## config.mk

```make
export PLATFORM = asap7
export DESIGN_NAME = motor_ramp_sequencer
export DESIGN_NICKNAME = d
export VERILOG_FILES = /design/src/rtl/motor_pkg.sv /design/src/rtl/motor_channel_ramp.sv /design/src/rtl/motor_ramp_sequencer.sv
export SDC_FILE = /design/constraint.sdc
export NUM_CORES = 1
export LEC_CHECK = 0
export BUFFER_PORTS_ARGS = -buffer_cell BUFx2_ASAP7_75t_R
export CAP_MARGIN = 20
export CORE_MARGIN = 1.5
export CORE_UTILIZATION = 30
export CORNER = BC
export DETAILED_ROUTE_END_ITERATION = 16
export GPL_ROUTABILITY_DRIVEN = 0
export RECOVER_POWER = 100
export SKIP_LAST_GASP = 1
export SYNTH_ARGS = -nofsm -noshare
export SYNTH_HDL_FRONTEND = slang
export SYNTH_SLANG_ARGS = --single-unit
```

## constraint.sdc

```tcl
# times in ps, capacitances in fF
create_clock -name clk -period 870 [get_ports clk]
set_input_delay 217.5 -clock clk [delete_from_list [all_inputs] [get_ports clk]]
set_output_delay 217.5 -clock clk [all_outputs]
set_load 1 [all_outputs]
```

## src/rtl/motor_pkg.sv

```systemverilog
// Shared types, constants and default parameters for the drive-motor
// ramp sequencer and its per-wheel channel block.
package motor_pkg;

    // Per-channel sequencing states.
    typedef enum logic [1:0] {
        RUN       = 2'd0,
        RAMP_DOWN = 2'd1,
        DEAD      = 2'd2
    } ch_state_e;

    // H-bridge direction levels.
    localparam logic DIR_FWD = 1'b1;
    localparam logic DIR_REV = 1'b0;

    // Default parameter values.
    localparam int DUTY_W_DEF      = 8;
    localparam int RAMP_DIV_DEF    = 16;
    localparam int RAMP_STEP_DEF   = 8;
    localparam int DEAD_CYCLES_DEF = 32;

    // True when a requested direction differs from the applied one.
    function automatic logic dir_flip(input logic cur_dir, input logic req_dir);
        return (cur_dir != req_dir);
    endfunction

endpackage

```

## src/rtl/motor_channel_ramp.sv

```systemverilog
// One wheel channel: holds target/applied duty, slews applied toward target
// on ramp ticks, sequences reversals through ramp-down and dead time, and
// compares the shared PWM counter against a period-aligned compare value.
module motor_channel_ramp
    import motor_pkg::*;
#(
    parameter int DUTY_W      = DUTY_W_DEF,
    parameter int RAMP_STEP   = RAMP_STEP_DEF,
    parameter int DEAD_CYCLES = DEAD_CYCLES_DEF
) (
    input  logic              clk,
    input  logic              reset,
    input  logic              tick,
    input  logic              period_end,
    input  logic [DUTY_W-1:0] counter,
    input  logic              stop,
    input  logic              accept,
    input  logic              cmd_dir,
    input  logic [DUTY_W-1:0] cmd_duty,
    output logic              pwm,
    output logic              dir,
    output logic              run,
    output logic              at_target
);

    localparam int                DEAD_W    = $clog2(DEAD_CYCLES + 1);
    localparam logic [DEAD_W-1:0] DEAD_LAST = DEAD_W'(DEAD_CYCLES - 1);
    localparam logic [DUTY_W-1:0] STEP_C    = DUTY_W'(RAMP_STEP);

    ch_state_e          state_r;
    logic               dir_r;
    logic [DUTY_W-1:0]  target_r;
    logic [DUTY_W-1:0]  applied_r;
    logic [DUTY_W-1:0]  cmp_r;
    logic               pend_dir_r;
    logic [DUTY_W-1:0]  pend_duty_r;
    logic [DEAD_W-1:0]  dead_cnt_r;

    logic               rev_accept_s;
    logic [DUTY_W-1:0]  goal_s;
    logic [DUTY_W-1:0]  diff_s;
    logic [DUTY_W-1:0]  delta_s;
    logic [DUTY_W-1:0]  ramped_s;
    logic               pwm_s;

    // Slew-limited next applied duty; a reversing accept ramps toward zero at once.
    always_comb begin
        rev_accept_s = (state_r == RUN) && accept && dir_flip(dir_r, cmd_dir);
        if (rev_accept_s) begin
            goal_s = '0;
        end else begin
            goal_s = target_r;
        end
        if (goal_s >= applied_r) begin
            diff_s = goal_s - applied_r;
        end else begin
            diff_s = applied_r - goal_s;
        end
        if (32'(diff_s) > 32'(RAMP_STEP)) begin
            delta_s = STEP_C;
        end else begin
            delta_s = diff_s;
        end
        if (!tick) begin
            ramped_s = applied_r;
        end else if (goal_s >= applied_r) begin
            ramped_s = applied_r + delta_s;
        end else begin
            ramped_s = applied_r - delta_s;
        end
    end

    // PWM compare; held low during emergency stop and dead time.
    always_comb begin
        if (stop || (state_r == DEAD)) begin
            pwm_s = 1'b0;
        end else begin
            pwm_s = (counter < cmp_r);
        end
    end

    // Channel sequencing: retarget, reversal ramp-down, dead time, stop clear.
    always_ff @(posedge clk) begin
        if (!reset) begin
            state_r     <= RUN;
            dir_r       <= DIR_FWD;
            target_r    <= '0;
            applied_r   <= '0;
            cmp_r       <= '0;
            pend_dir_r  <= DIR_REV;
            pend_duty_r <= '0;
            dead_cnt_r  <= '0;
        end else if (stop) begin
            state_r     <= RUN;
            target_r    <= '0;
            applied_r   <= '0;
            cmp_r       <= '0;
            pend_dir_r  <= DIR_REV;
            pend_duty_r <= '0;
            dead_cnt_r  <= '0;
        end else begin
            applied_r <= ramped_s;
            if (period_end) begin
                cmp_r <= applied_r;
            end
            case (state_r)
                RUN: begin
                    if (rev_accept_s) begin
                        pend_dir_r  <= cmd_dir;
                        pend_duty_r <= cmd_duty;
                        target_r    <= '0;
                        dead_cnt_r  <= '0;
                        if ((applied_r == '0) && (cmp_r == '0)) begin
                            state_r <= DEAD;
                        end else begin
                            state_r <= RAMP_DOWN;
                        end
                    end else if (accept) begin
                        target_r <= cmd_duty;
                    end
                end
                RAMP_DOWN: begin
                    // Wait for zero duty and a zero compare so the bridge is truly idle.
                    if ((applied_r == '0) && (cmp_r == '0)) begin
                        state_r    <= DEAD;
                        dead_cnt_r <= '0;
                    end
                end
                DEAD: begin
                    if (dead_cnt_r == DEAD_LAST) begin
                        dir_r      <= pend_dir_r;
                        target_r   <= pend_duty_r;
                        state_r    <= RUN;
                        dead_cnt_r <= '0;
                    end else begin
                        dead_cnt_r <= dead_cnt_r + DEAD_W'(1);
                    end
                end
                default: begin
                    state_r <= RUN;
                end
            endcase
        end
    end

    assign pwm       = pwm_s;
    assign dir       = dir_r;
    assign run       = (state_r == RUN);
    assign at_target = (applied_r == target_r);

endmodule

```

## src/rtl/motor_ramp_sequencer.sv

```systemverilog
// Two-wheel motor sequencer: shared PWM period counter, ramp tick divider,
// command handshake and settled flag around two channel instances.
module motor_ramp_sequencer
    import motor_pkg::*;
#(
    parameter int DUTY_W      = DUTY_W_DEF,
    parameter int RAMP_DIV    = RAMP_DIV_DEF,
    parameter int RAMP_STEP   = RAMP_STEP_DEF,
    parameter int DEAD_CYCLES = DEAD_CYCLES_DEF
) (
    input  logic              clk,
    input  logic              reset,
    input  logic              cmd_valid,
    output logic              cmd_ready,
    input  logic              cmd_dir_l,
    input  logic              cmd_dir_r,
    input  logic [DUTY_W-1:0] cmd_duty_l,
    input  logic [DUTY_W-1:0] cmd_duty_r,
    input  logic              stop_req,
    output logic              motorL_pwm,
    output logic              motorR_pwm,
    output logic              motorL_dir,
    output logic              motorR_dir,
    output logic              settled
);

    localparam int                TICK_W    = (RAMP_DIV > 1) ? $clog2(RAMP_DIV) : 1;
    localparam logic [TICK_W-1:0] TICK_LAST = TICK_W'(RAMP_DIV - 1);

    logic [DUTY_W-1:0] pwm_cnt_r;
    logic [TICK_W-1:0] tick_cnt_r;
    logic              settled_r;

    logic              tick_s;
    logic              period_end_s;
    logic              ready_s;
    logic              accept_s;
    logic              run_l_s;
    logic              run_r_s;
    logic              at_l_s;
    logic              at_r_s;

    // Free-running PWM period counter, wraps at the top of the range.
    always_ff @(posedge clk) begin
        if (!reset) begin
            pwm_cnt_r <= '0;
        end else begin
            pwm_cnt_r <= pwm_cnt_r + DUTY_W'(1);
        end
    end

    // Ramp tick divider, one tick per RAMP_DIV cycles.
    always_ff @(posedge clk) begin
        if (!reset) begin
            tick_cnt_r <= '0;
        end else if (tick_cnt_r == TICK_LAST) begin
            tick_cnt_r <= '0;
        end else begin
            tick_cnt_r <= tick_cnt_r + TICK_W'(1);
        end
    end

    // Strobes and handshake; stop always wins over a pending command.
    always_comb begin
        tick_s       = (tick_cnt_r == TICK_LAST);
        period_end_s = (pwm_cnt_r == '1);
        ready_s      = !stop_req && run_l_s && run_r_s;
        accept_s     = cmd_valid && ready_s;
    end

    // Settled flag: both channels running and at their targets.
    always_ff @(posedge clk) begin
        if (!reset) begin
            settled_r <= 1'b1;
        end else begin
            settled_r <= run_l_s && run_r_s && at_l_s && at_r_s;
        end
    end

    assign cmd_ready = ready_s;
    assign settled   = settled_r;

    motor_channel_ramp #(
        .DUTY_W      (DUTY_W),
        .RAMP_STEP   (RAMP_STEP),
        .DEAD_CYCLES (DEAD_CYCLES)
    ) u_ch_l (
        .clk        (clk),
        .reset      (reset),
        .tick       (tick_s),
        .period_end (period_end_s),
        .counter    (pwm_cnt_r),
        .stop       (stop_req),
        .accept     (accept_s),
        .cmd_dir    (cmd_dir_l),
        .cmd_duty   (cmd_duty_l),
        .pwm        (motorL_pwm),
        .dir        (motorL_dir),
        .run        (run_l_s),
        .at_target  (at_l_s)
    );

    motor_channel_ramp #(
        .DUTY_W      (DUTY_W),
        .RAMP_STEP   (RAMP_STEP),
        .DEAD_CYCLES (DEAD_CYCLES)
    ) u_ch_r (
        .clk        (clk),
        .reset      (reset),
        .tick       (tick_s),
        .period_end (period_end_s),
        .counter    (pwm_cnt_r),
        .stop       (stop_req),
        .accept     (accept_s),
        .cmd_dir    (cmd_dir_r),
        .cmd_duty   (cmd_duty_r),
        .pwm        (motorR_pwm),
        .dir        (motorR_dir),
        .run        (run_r_s),
        .at_target  (at_r_s)
    );

endmodule

```

After elaboration in Yosys (flattened, before gate mapping)
Index checks and enable logic that the tools add are counted.
Widths: inputs -> output; s select.
{"block": "word_totals", "ramBits": 0, "in_bits": 22, "ff_bits": 97, "n_memories": 0, "output_inout_bits": 6, "wordCells": 132, "latchBits": 0, "romBits": 0}
{"block": "classes", "bitwise": 2, "addsub": 12, "n_reduce_logical": 37, "div": 0, "n_shift": 0, "muxes": 36, "order_cmp": 6, "mul": 0, "eq_ne": 20}
{"cell": "$mux 8", "n": 14}
{"cell": "$sub 8x8->8", "n": 6}
{"cell": "$mux 6", "n": 6}
{"cell": "$pmux 6 s3", "n": 2}
{"cell": "$logic_not 8->1", "n": 4}
{"cell": "$pmux 8 s2", "n": 2}
{"cell": "$reduce_and 3->1", "n": 8}
{"cell": "$add 8x8->8", "n": 2}
{"cell": "$eq 8x8->1", "n": 2}
{"cell": "$ge 8x8->1", "n": 2}
{"cell": "$gt 8x4->1 const B", "n": 2}
{"cell": "$lt 8x8->1", "n": 2}
{"cell": "$mux 2", "n": 8}
{"cell": "$add 6x1->6 const B", "n": 2}
{"cell": "$eq 6x5->1 const B", "n": 2}
{"cell": "$logic_and 1x1->1", "n": 12}
{"cell": "$pmux 2 s3", "n": 2}
{"cell": "$add 8x1->8 const B", "n": 1}
{"cell": "$eq 8x8->1 const B", "n": 1}
{"cell": "$ne 2x1->1 const B", "n": 4}
{"cell": "$ne 3x1->1 const B", "n": 2}
{"cell": "$reduce_bool 3->1", "n": 2}
{"cell": "$add 4x1->4 const B", "n": 1}
{"cell": "$eq 2x1->1 const B", "n": 2}
{"cell": "12 further kinds", "n": 22}

Longest topological paths before layout
Gate-level depths: netlist of the first run.
{"block": "depth", "ltp_word": 13, "mapped_depth": 23, "depth_no_buf": 20}

By module
From an unflattened synthesis of the first run, not the netlist that was laid out.
{"block": "unflattened", "cells_unflattened": 1101, "hier_area_um2": 129.383}
{"mod": "motor_channel_ramp", "seq_area_each_um2": 12.247, "cells_each": 520, "area_per_inst_um2": 60.740, "instances": 2}
{"mod": "motor_ramp_sequencer", "seq_area_each_um2": 3.791, "cells_each": 61, "area_per_inst_um2": 7.902, "instances": 1}

Worst setup path before layout of the first run
No wires, ideal clock.
{"block": "synth_path", "kind": "input to register", "from": "in stop_req", "to": "reg u_ch_l.applied_r[7]", "required_time_ps": 855.0, "n_path_buf": 3, "setup_time_ps": 15.0, "path_slack_ps": 170.2, "stages": 23, "arrival_ps": 684.8, "cell_sequence": "INVx1 BUFx3 AND4x1 BUFx3 BUFx3 NOR2x1 AO32x1 AO21x1 NAND3x1 NAND2x1 AND5x2 NOR2x1 NOR2x1 AND2x2 FAx1 INVx1 FAx1 INVx1 MAJx2 OR5x1 AO21x1 XNOR2x2 AND2x2"}
{"block": "synth_between", "elab_chain_len": 13, "word_cells_on_any_way": 17, "classes_between": "4 x add/sub; 2 x order compare; 4 x mux; 7 x reduce/logical"}
{"element": "start: declaration", "line": "motor_ramp_sequencer.sv:19", "rtl": "input logic stop_req,"}
{"element": "$logic_not 1->1", "line": "motor_ramp_sequencer.sv:67", "rtl": "ready_s = !stop_req && run_l_s && run_r_s;"}
{"element": "$logic_and 1x1->1 (2 in a row)", "line": "motor_ramp_sequencer.sv:67"}
{"element": "$logic_and 1x1->1", "line": "motor_ramp_sequencer.sv:68", "rtl": "accept_s = cmd_valid && ready_s;"}
{"element": "$logic_and 1x1->1 (2 in a row)", "line": "motor_channel_ramp.sv:48", "rtl": "rev_accept_s = (state_r == RUN) && accept && dir_flip(dir_r, cmd_dir);"}
{"element": "$mux 8", "line": "motor_channel_ramp.sv:49", "rtl": "if (rev_accept_s) begin"}
{"element": "$sub 8x8->8 (tied with other cells)", "line": "motor_channel_ramp.sv:57", "rtl": "diff_s = applied_r - goal_s;"}
{"element": "$mux 8", "line": "motor_channel_ramp.sv:54", "rtl": "if (goal_s >= applied_r) begin"}
{"element": "$gt 8x4->1", "line": "motor_channel_ramp.sv:59", "rtl": "if (32'(diff_s) > 32'(RAMP_STEP)) begin"}
{"element": "$mux 8", "line": "motor_channel_ramp.sv:59"}
{"element": "$sub 8x8->8 / $add 8x8->8 (equally long branches)", "line": "motor_channel_ramp.sv:69, motor_channel_ramp.sv:67"}
{"element": "$mux 8", "line": "motor_channel_ramp.sv:66", "rtl": "end else if (goal_s >= applied_r) begin"}
{"element": "end signal: assignment", "line": "motor_channel_ramp.sv:102", "rtl": "applied_r <= ramped_s;"}
{"element": "end: declaration", "line": "motor_channel_ramp.sv:33", "rtl": "logic [DUTY_W-1:0] applied_r;"}
Several ways; a longest one is shown, not always the timed one.
A chain may end at the register's enable or synchronous reset.

Worst setup path in the final report of the first run
{"block": "layout_path", "from": "in cmd_dir_r", "to": "reg u_ch_r.applied_r[7]"}
{"block": "layout_between", "elab_chain_len": 9, "word_cells_on_any_way": 12, "classes_between": "4 x add/sub; 2 x order compare; 1 x eq/ne; 4 x mux; 1 x reduce/logical"}
{"element": "start: declaration", "line": "motor_ramp_sequencer.sv:16", "rtl": "input logic cmd_dir_r,"}
{"element": "$ne 1x1->1 (*)", "line": "motor_pkg.sv:24", "rtl": "return (cur_dir != req_dir);"}
{"element": "$logic_and 1x1->1 (*)", "line": "motor_channel_ramp.sv:48"}
{"element": "$mux 8 (*)", "line": "motor_channel_ramp.sv:49"}
{"element": "$sub 8x8->8 (tied with other cells)", "line": "motor_channel_ramp.sv:57"}
{"element": "$mux 8", "line": "motor_channel_ramp.sv:54"}
{"element": "$gt 8x4->1", "line": "motor_channel_ramp.sv:59"}
{"element": "$mux 8", "line": "motor_channel_ramp.sv:59"}
{"element": "$sub 8x8->8 / $add 8x8->8 (equally long branches)", "line": "motor_channel_ramp.sv:69, motor_channel_ramp.sv:67"}
{"element": "$mux 8 (*)", "line": "motor_channel_ramp.sv:66"}
{"element": "end signal: assignment", "line": "motor_channel_ramp.sv:102"}
{"element": "end: declaration", "line": "motor_channel_ramp.sv:33"}
Mark *: on every way between the ends. The rest lies on a longest branch, timed or not.

==> results of run 1 <==
## kinds of logic (layout without fill, tap and decap cells)
kind of cell	after synthesis	count (layout)
AO/OA/AOI/OAI	271	271
XOR/XNOR	39	39
adder cells (fa/ha/maj)	29	29
buffers and inverters	160	139
flip-flops	97	97
AND/OR/NAND/NOR	369	369
## layout make-up
type	instances	share of cell area, %
Tap cell	142	3.53
Clock inverter	4	0.695
Timing Repair Buffer	30	1.86
Sequential cell	97	24.1
Multi-Input combinational cell	708	65.2
Inverter	94	3.50
Clock buffer	11	1.08
## layer usage
| metal | routed length (um) | vias up | share of wire (%) | GRT usage (%) |
|---|---|---|---|---|
| M6 | 0 | 0 | 0 | 0 |
| M3 | 1210 | 409 | 48 | 11.7 |
| M7 | 0 | - | 0 | 0 |
| M5 | 37 | 0 | 1.5 | 1.07 |
| M2 | 1050 | 4621 | 42 | 13.9 |
| M4 | 188 | 35 | 7.6 | 1.12 |
| M1 | - | 3322 | - | - |
## registers in the layout, summed over array words and instances, names as in the netlist, 4 cells and up
register,flops
u_ch_r.dead_cnt_r,6
u_ch_l.target_r,8
u_ch_l.applied_r,8
tick_cnt_r,4
u_ch_l.dead_cnt_r,6
u_ch_r.applied_r,8
u_ch_l.cmp_r,8
u_ch_r.target_r,8
u_ch_l.pend_duty_r,8
u_ch_r.cmp_r,8
u_ch_r.pend_duty_r,8
pwm_cnt_r,8
## worst reg2reg max path: cells and delay by family, from the launching register on
kind            cells  stage delay (ps)
compound gates      5              167
xor+xnor            2               64
fa+ha+maj           4              101
buf+inv             1               17
flops               1               46
simple gates        8              257
## placed cells by master (no fill, tap or decap), drive strengths merged, types with 4 or more instances in the layout
cell,Yosys,final
NOR3,8,8
BUF,66,41
OR5,8,8
DFFHQN,97,97
XNOR2,26,26
AO22,5,5
NAND3,8,8
AND2,60,60
AO21,69,69
NAND2,82,82
AO211,4,4
OAI21,22,22
AO221,4,4
XOR2,13,13
FA,4,4
AOI22,7,7
AOI211,5,5
NOR2,37,37
OR4,13,13
AND5,5,5
OR3,41,41
OA211,70,70
MAJ,25,25
AND3,51,51
OA221,7,7
AOI21,16,16
OA21,41,41
INV,94,96
AND4,15,15
OR2,41,41
AO32,7,7
## per-stage QoR
step           instance area [sq um]  setup WS (ps)  instances
2_1_floorplan                    114            170        965
3_3_place_gp                     116           80.1       1071
3_5_place_dp                     116           73.1       1071
4_1_cts                          118            134       1086
5_1_grt                          117           64.9       1086
6_report                         117           79.2       1086
## power groups by stage
stage	Clock [mW]	Combinational (mW)	Sequential, mW
after floorplan	0	0.0888	0.180
after global placement	0	0.0948	0.181
after detailed placement	0	0.0949	0.181
after CTS	0.105	0.0951	0.175
after global routing	0.110	0.0982	0.175
final	0.104	0.0942	0.175
## path summary, 6_finish.rpt
path                                            from                    to  slack (ps)  cells past startpoint
worst max-delay path                       cmd_dir_r   u_ch_r.applied_r[7]          79                     21
worst min-delay path            u_ch_r.dead_cnt_r[5]  u_ch_r.dead_cnt_r[5]          45                      2
worst max register to register            u_ch_r.dir   u_ch_r.applied_r[7]         211                     20
worst min register to register  u_ch_r.dead_cnt_r[5]  u_ch_r.dead_cnt_r[5]          45                      2
==> metrics, run 1 <==
status=complete, no violations; Clk pwr share=between 20 and 30%; Synth Flop Type=DFFHQNx1; register area share after synthesis=between 20% and 30%; Worst path slowest cell=AND4x1; share of cells above drive strength 1=36.7%; dominant cell by count in the synthesized netlist=DFFHQNx1; global-route wire length before repair=3860 um; syn_area_per_cell=0.119 sq um; Design Power=roughly 0.37 mW; ordered list of cells on the worst path=BUFx2, XNOR2x2, AND4x1, OA221x2, OR4x1, AO21x1, AND2x2, OR5x1, OA31x2, OR4x1, NOR2x1, AO21x1, FAx1, INVx1, FAx1, MAJx2, MAJx2, OR3x1, AO221x1, XNOR2x2, AND2x2; required time of the critical path=between 900 and 1000 ps; Hold-fix buffers, CTS=0; Hold WS=about 45 ps; Syn Nets=about 990; P&R area growth vs syn=2.63%; Comb pwr share=25.3%; share of the core filled with cells=31.4%; Post-CTS Setup Inserts=0; CP peak stage delay=80 ps; VDD IR max=approximately 1.2 mV; WP buf/inv=2; max-slew violations=0; Simple-Gate Fraction of Synth Area=30.3%; Final nets=slightly below 1000; commonest cells in the netlist=DFFHQNx1, INVx1, NAND2x1; vias in the first global route=about 7400; top-level port count=28; crit path max fanout=30; FF/Latch Area=28.3 sq um; CTS tree=built; largest family of logic cells by synthesized area=simple AND/OR/NAND/NOR gates; max_slew headroom=between 30% and 40%; minimum clock period=approximately 790 ps; Antenna Nets Post-Route=0; H-tree depth=3; grt ovf=0; Skew-Pair Late Insertion Delay=about 52 ps; P_sw=around 0.12 mW; std cell rows=71; crit share post-route=90.9%; # setup viols final=0; most area-consuming cells after synthesis=DFFHQNx1, OA211x2, NAND2x1; Starting Density=30.6%; ys async rst share=0%; flops & latches, synth=97; CTS root buffer=BUFx4; Multi-input gate area=76.6 sq um; XOR/XNOR Fraction of Synth Area=5.48%; post-synthesis adder-cell area fraction=3.58%; per-cell routed wire length=between 2 and 2.5 um; DIE HEIGHT=22.5 um; Layout Skew=4.40 ps; Compound-Gate Fraction of Synth Area=between 20% and 30%; die area=about 510 sq um; Vias=roughly 8400; PortBufs=27; n_diodes=0; clk slew on worst S/H paths=about 23 ps; Die Span X=roughly 23 um; Setup TNS Final=0 ps; endpoint type of the worst setup path=flip-flop; Tightest Pin Transition=198 ps; number of synthesis warnings=1; routed vias/inst=7.72; leakage dissipation=84.0 nW; Reg power frac=46.8%; Resize count post-CTS=0; All-Layer GR Usage=around 5.8%; top cell type's share of synthesized area=24.7%; fillers=between 1500 and 2000; Clock Sinks=97; initial DRC count=205; Fmax=1260 MHz; WS Path Type=in2reg; DR pass1 iterations=6; Syn Std Cell Area=114 sq um; Hold Crit Class=reg2reg; final hold vios=0; Worst Path Arrival=834 ps; WL final=2490 um; Max Root-Sink Buffers=2; CP delay by family, top=simple AND/OR/NAND/NOR gates; Switching Share=31.5%; dominant cell type by area after synthesis=DFFHQNx1; largest net degree at the start of global routing=76; DRC=0; power density over cell area=about 3200 nW/um^2; max-cap viol count=0; placed wire-length estimate=1830 um; clock buffer count from CTS=9; Critical Path Source Type=input port; Cell Int Power=0.255 mW; core area=374 sq um; Synth Instances=around 970; Netlist cell types=48; RSZ-0062 raised after global routing=no
(Power assumes the default switching activity.)
==> run 2: changes to the inputs <==
Settings changed: ABC_AREA set to 1.
==> run 2 against run 1 <==
Non-clock buffer count decreased by 1. Critical endpoint unchanged. Synthesized cell count increased by 3.4%. First-iteration DRC count decreased by 33%. Routed wire length decreased by 4.9%.
==> metrics, run 2 <==
Place WS=110 ps (was 73.1 ps); core area=380 sq um (was 374 sq um); status=complete, no violations (unchanged); max-slew violations=0 (unchanged); Post-CTS Setup Inserts=0 (unchanged); Worst path slowest cell=NOR2x1 (was AND4x1); Die Span X=22.6 um (was 22.5 um); WP buf/inv=5 (was 2); ys async rst share=0% (unchanged); Layout Skew=4.52 ps (was 4.40 ps); leakage dissipation=83.0 nW (was 84.0 nW); share of cells above drive strength 1=28.1% (was 36.7%); most used cell, CP=NOR2x1; HP Start=u_ch_r.dead_cnt_r[5] (unchanged); H-tree depth=3 (unchanged); Synth Instances=998 (was 965); Syn Std Cell Area=115 sq um (was 114 sq um); M4 wire len=122 um (was 188 um); commonest non-fill, non-tap cell in the layout=INVx1 (was DFFHQNx1); WL M2=1080 um (was 1050 um); Post-DP Area=118 sq um (was 116 sq um); CP delay by family, top=simple AND/OR/NAND/NOR gates (unchanged); Final nets=1026 (was 966); Vias=8096 (was 8387); placed wire-length estimate=1840 um (was 1830 um); power density over cell area=3620 nW/um^2 (was 3180 nW/um^2); Max Root-Sink Buffers=2 (unchanged); endpoint type of the worst setup path=flip-flop (unchanged); final hold vios=0 (unchanged); crit path max fanout=20 (was 30); largest net degree at the start of global routing=68 (was 76); Tightest Pin Transition=175 ps (was 198 ps); clock buffer count from CTS=9 (unchanged); CTS tree=built (unchanged); std cell rows=72 (was 71); share of the core filled with cells=31.7% (was 31.4%); worst reg2reg startpoint=u_ch_r.state_r[1] (was u_ch_r.dir); M3 WL=1130 um (was 1210 um); flops & latches, synth=97 (unchanged); Hold-fix buffers, CTS=0 (unchanged); syn_area_per_cell=0.115 sq um (was 0.119 sq um); Resize count post-CTS=0 (unchanged); top cell type's share of synthesized area=24.6% (was 24.7%); Syn Nets=1024 (was 991); Antenna Nets Post-Route=0 (unchanged); number of synthesis warnings=1 (unchanged); WS Path Type=in2reg (unchanged); grt ovf=0 (unchanged); max-cap viol count=0 (unchanged); Starting Density=30.3% (was 30.6%); Reg2Reg Depth=27 (was 20); Netlist cell types=38 (was 48); All-Layer GR Usage=5.65% (was 5.77%); WL final=2360 um (was 2490 um); CP peak stage delay=75 ps (was 80 ps); setup ws final=104 ps (was 79.2 ps); register area share after synthesis=24.6% (was 24.7%); die area=510 sq um (was 508 sq um); Clock Sinks=97 (unchanged); routed vias/inst=7.05 (was 7.72); initial DRC count=138 (was 205); most area-consuming cells after synthesis=DFFHQNx1, OA21x2, AOI21x1 (was DFFHQNx1, OA211x2, NAND2x1); Worst Path Arrival=806 ps (was 834 ps); RSZ-0062 raised after global routing=no (unchanged); fin area=120 sq um (was 117 sq um); per-cell routed wire length=2.06 um (was 2.29 um); Critical Path Source Type=input port (unchanged); minimum clock period=766 ps (was 791 ps); VDD IR max=0.967 mV (was 1.18 mV); commonest cells in the netlist=INVx1, NOR2x1, DFFHQNx1 (was DFFHQNx1, INVx1, NAND2x1); Design Power=0.436 mW (was 0.373 mW); Endpoint, Worst Hold=u_ch_r.dead_cnt_r[5] (unchanged); clk slew on worst S/H paths=23 ps (about the same); Fmax=1310 MHz (was 1260 MHz); flop-to-flop setup slack=214 ps (was 211 ps); vias in the first global route=7501 (was 7413); Hold Crit Class=reg2reg (unchanged); dominant cell type by area after synthesis=DFFHQNx1 (unchanged); global-route wire length before repair=3790 um (was 3860 um); DRC=0 (unchanged); PortBufs=27 (unchanged); Synth Flop Type=DFFHQNx1 (unchanged); CTS root buffer=BUFx4 (unchanged); commonest cells after routing, fill and taps aside=INVx1, NOR2x1, DFFHQNx1 (was DFFHQNx1, INVx1, NAND2x1); Hold Path Depth=1 (was 2); # setup viols final=0 (unchanged); Skew-Pair Late Insertion Delay=51 ps (was 52 ps); RR Endpoint=u_ch_r.applied_r[7] (unchanged); P&R area growth vs syn=4.70% (was 2.63%); required time of the critical path=910 ps (was 914 ps); max_slew headroom=45.3% (was 38.0%); top-level port count=28 (unchanged); DIE HEIGHT=22.6 um (was 22.5 um); n_diodes=0 (unchanged); DR pass1 iterations=4 (was 6); dominant cell by count in the synthesized netlist=INVx1 (was DFFHQNx1); crit share post-route=88.0% (was 90.9%); Setup TNS Final=0 ps (unchanged)
==> run 2: final cells by class <==
class | instances | area (sq um)
timing repair buffer | 29 | 2.13
multi-input combinational | 697 | 76.1
clock buffer | 13 | 1.90
inverter | 166 | 7.30
clock inverter | 3 | 0.510
tap | 144 | 4.20
fill | 1785 | 260
sequential | 97 | 28.3
==> run 2: per-layer routing <==
layer | track usage, % | share of wire [%] | vias to the layer above
M1 | - | - | 3277
M2 | 14.1 | 46 | 4530
M3 | 11.2 | 48 | 262
M4 | 1.14 | 5.2 | 27
M5 | 0.857 | 1.2 | 0
M6 | 0 | 0 | 0
M7 | 0 | 0 | -
==> run 2: stage by stage <==
| stage | std cells | hold slack (ps) |
|---|---|---|
| after floorplan | 998 | 35.6 |
| after global placement | 1133 | 36.8 |
| after detailed placement | 1133 | 36.8 |
| after CTS | 1149 | 37.7 |
| after global routing | 1149 | 40.6 |
| final | 1149 | 38.2 |
==> run 2: worst max path at each step <==
| stage | from | endpoint | slack, ps | cells past startpoint |
|---|---|---|---|---|
| 6_report | stop_req | u_ch_r.applied_r[7] | 104 | 26 |
| 4_1_cts | stop_req | u_ch_r.applied_r[7] | 166 | 25 |
| 5_1_grt | stop_req | u_ch_r.applied_r[7] | 76 | 26 |
| 2_1_floorplan | stop_req | u_ch_r.applied_r[7] | 215 | 26 |
| 3_5_place_dp | stop_req | u_ch_r.applied_r[7] | 110 | 25 |
| 3_3_place_gp | stop_req | u_ch_r.applied_r[7] | 118 | 26 |
==> run 2: logic make-up (layout without fill, tap and decap cells) <==
logic type | count (synthesis) | after routing | share of synthesized area (%)
flip-flops | 97 | 97 | 24.6
adder cells (fa/ha/maj) | 8 | 8 | 1.17
buffers and inverters | 204 | 211 | 9.01
AND/OR/NAND/NOR | 302 | 302 | 25.4
AO/OA/AOI/OAI | 329 | 329 | 31.7
XOR/XNOR | 58 | 58 | 8.09
==> run 2: where the power goes <==
group	switching, mW	internal (mW)
combinational	0.0812	0.0572
sequential	0.00287	0.171
clock	0.0635	0.0599
==> run 3: changes to the inputs <==
==> constraint.sdc (replaced) <==
# times in ps, capacitances in fF
create_clock -name clk -period 870 [get_ports clk]
set_input_delay 87 -clock clk [delete_from_list [all_inputs] [get_ports clk]]
set_output_delay 87 -clock clk [all_outputs]
set_load 1 [all_outputs]
==> run 3 against run 2 <==
Non-clock buffer count is the same. Largest power group unchanged. Largest cell class unchanged. Power is 1.1% lower. Global-route usage about the same. Via count up 0.37%.
==> metrics, run 3 (synthesized netlist as in run 2, its figures left out) <==
status=complete, no violations (unchanged); Vias=8126 (was 8096); share of cells above drive strength 1=28.1% (unchanged); core area=380 sq um (unchanged); M4 wire len=140 um (was 122 um); most used cell, CP=NOR2x1 (unchanged); Antenna Nets Post-Route=0 (unchanged); max_slew headroom=44.1% (was 45.3%); initial DRC count=181 (was 138); commonest non-fill, non-tap cell in the layout=INVx1 (unchanged); n_diodes=0 (unchanged); WP buf/inv=3 (was 5); WL M2=1050 um (was 1080 um); crit path max fanout=20 (unchanged); Skew-Pair Late Insertion Delay=51 ps (about the same); Design Power=0.431 mW (was 0.436 mW); M3 WL=1150 um (was 1130 um); placed wire-length estimate=1860 um (was 1840 um); minimum clock period=658 ps (was 766 ps); top-level port count=28 (unchanged); Tightest Pin Transition=179 ps (was 175 ps); required time of the critical path=911 ps (was 910 ps); P_sw=0.148 mW (about the same); std cell rows=72 (unchanged); fin area=120 sq um (about the same); CTS root buffer=BUFx4 (unchanged); endpoint type of the worst setup path=flip-flop (unchanged); DIE HEIGHT=22.6 um (unchanged); WL final=2370 um (was 2360 um); PortBufs=27 (unchanged); Switching Share=34.2% (was 33.9%); DRC=0 (unchanged); power density over cell area=3580 nW/um^2 (was 3620 nW/um^2); worst reg2reg startpoint=u_ch_r.state_r[1] (unchanged); Comb pwr share=32.2% (was 31.8%); Fmax=1520 MHz (was 1310 MHz); crit share post-route=75.6% (was 88.0%); clk slew on worst S/H paths=23 ps (about the same); Hold Crit Class=reg2reg (unchanged); Worst path slowest cell=NOR2x1 (unchanged); Clk pwr share=27.4% (was 28.3%); max-cap viol count=0 (unchanged); CTS tree=built (unchanged); largest net degree at the start of global routing=68 (unchanged); Setup TNS Final=0 ps (unchanged); per-cell routed wire length=2.06 um (about the same); Clock Sinks=97 (unchanged); VDD IR max=0.935 mV (was 0.967 mV); H-tree depth=3 (unchanged); Worst Setup SP=u_ch_r.state_r[1] (was stop_req); All-Layer GR Usage=5.63% (was 5.65%); WS Path Type=reg2reg (was in2reg); # setup viols final=0 (unchanged); DR pass1 iterations=4 (unchanged); routed vias/inst=7.07 (was 7.05); Starting Density=30.3% (unchanged); CP peak stage delay=79 ps (was 75 ps); fillers=1786 (was 1785); vias in the first global route=7365 (was 7501); share of the core filled with cells=31.7% (about the same); Resize count post-CTS=0 (unchanged); commonest cells after routing, fill and taps aside=INVx1, NOR2x1, DFFHQNx1 (unchanged); max-slew violations=0 (unchanged); P&R area growth vs syn=4.77% (was 4.70%); Die Span X=22.6 um (unchanged); clock buffer count from CTS=9 (unchanged); Post-CTS Setup Inserts=0 (unchanged); final hold vios=0 (unchanged); RSZ-0062 raised after global routing=no (unchanged); Layout Skew=4.01 ps (was 4.52 ps); die area=510 sq um (unchanged); leakage dissipation=82.8 nW (was 83.0 nW); Post-DP Area=118 sq um (unchanged); Critical Path Source Type=flip-flop (was input port); Worst Path Arrival=699 ps (was 806 ps); HP Start=u_ch_r.dead_cnt_r[5] (unchanged); Final nets=1026 (unchanged); global-route wire length before repair=3770 um (was 3790 um); Hold-fix buffers, CTS=0 (unchanged); CP delay by family, top=simple AND/OR/NAND/NOR gates (unchanged); Reg power frac=40.4% (was 39.9%); Max Root-Sink Buffers=2 (unchanged); Cell Int Power=0.283 mW (was 0.288 mW); grt ovf=0 (unchanged)
-- run 3: stage by stage --
step	hold slack [ps]	worst slack [ps]	cells
after floorplan	35.6	346	998
after global placement	37.3	248	1133
after detailed placement	36.6	242	1133
after CTS	37.5	276	1149
after global routing	40.1	180	1149
final	37.2	212	1149
-- run 3: final timing paths --
| path | to | slack (ps) | cells past startpoint |
|---|---|---|---|
| max | u_ch_r.applied_r[7] | 212 | 27 |
| max reg2reg | u_ch_r.applied_r[7] | 212 | 27 |
| min | u_ch_r.dead_cnt_r[5] | 37 | 1 |
| min reg2reg | u_ch_r.dead_cnt_r[5] | 37 | 1 |
-- run 3: routing by layer --
layer / part of all wire (%) / GRT usage (%) / vias up
M1: - / - / 3277
M2: 44 / 14.3 / 4490
M3: 49 / 11.1 / 325
M4: 5.9 / 1.03 / 34
M5: 1.3 / 0.889 / 0
M6: 0 / 0 / 0
M7: 0 / 0 / -
-- run 3: worst reg2reg max path, stage by stage (launching register included) --
cell and delay, ps:
DFFHQNx1 57, NAND2x1 29, NOR2x2 19, NAND3x1 44
NOR2x1 79, NOR3x1 39, NOR2x1 26, INVx1 21
NOR2x1 23, NAND2x1 15, OAI21x1 38, NOR2x1 18
OAI21x1 13, NAND2x1 18, INVx2 9, OAI21x1 8
OR3x1 17, OAI21x1 9, OA21x2 15, FAx1 18
INVx1 16, FAx1 26, NOR2x1 18, OA21x2 23
NAND2x1 10, AOI21x1 12, AND2x2 19, NOR2x2 7
-- run 3: power groups by stage --
stage / Clock, mW / Sequential (mW) / Combinational, mW
3_3_place_gp: 0 / 0.181 / 0.139
6_report: 0.118 / 0.174 / 0.139
4_1_cts: 0.119 / 0.174 / 0.140
2_1_floorplan: 0 / 0.181 / 0.128
5_1_grt: 0.124 / 0.174 / 0.145
3_5_place_dp: 0 / 0.181 / 0.140
-- run 3: cell type report --
type                       instances  area (sq um)  area share, %
inverter                         166          7.30           6.06
timing repair buffer              29          2.11           1.75
sequential                        97          28.3           23.5
multi-input combinational        697          76.1           63.1
tap                              144          4.20           3.49
clock inverter                     3         0.714          0.593
clock buffer                      13          1.78           1.48
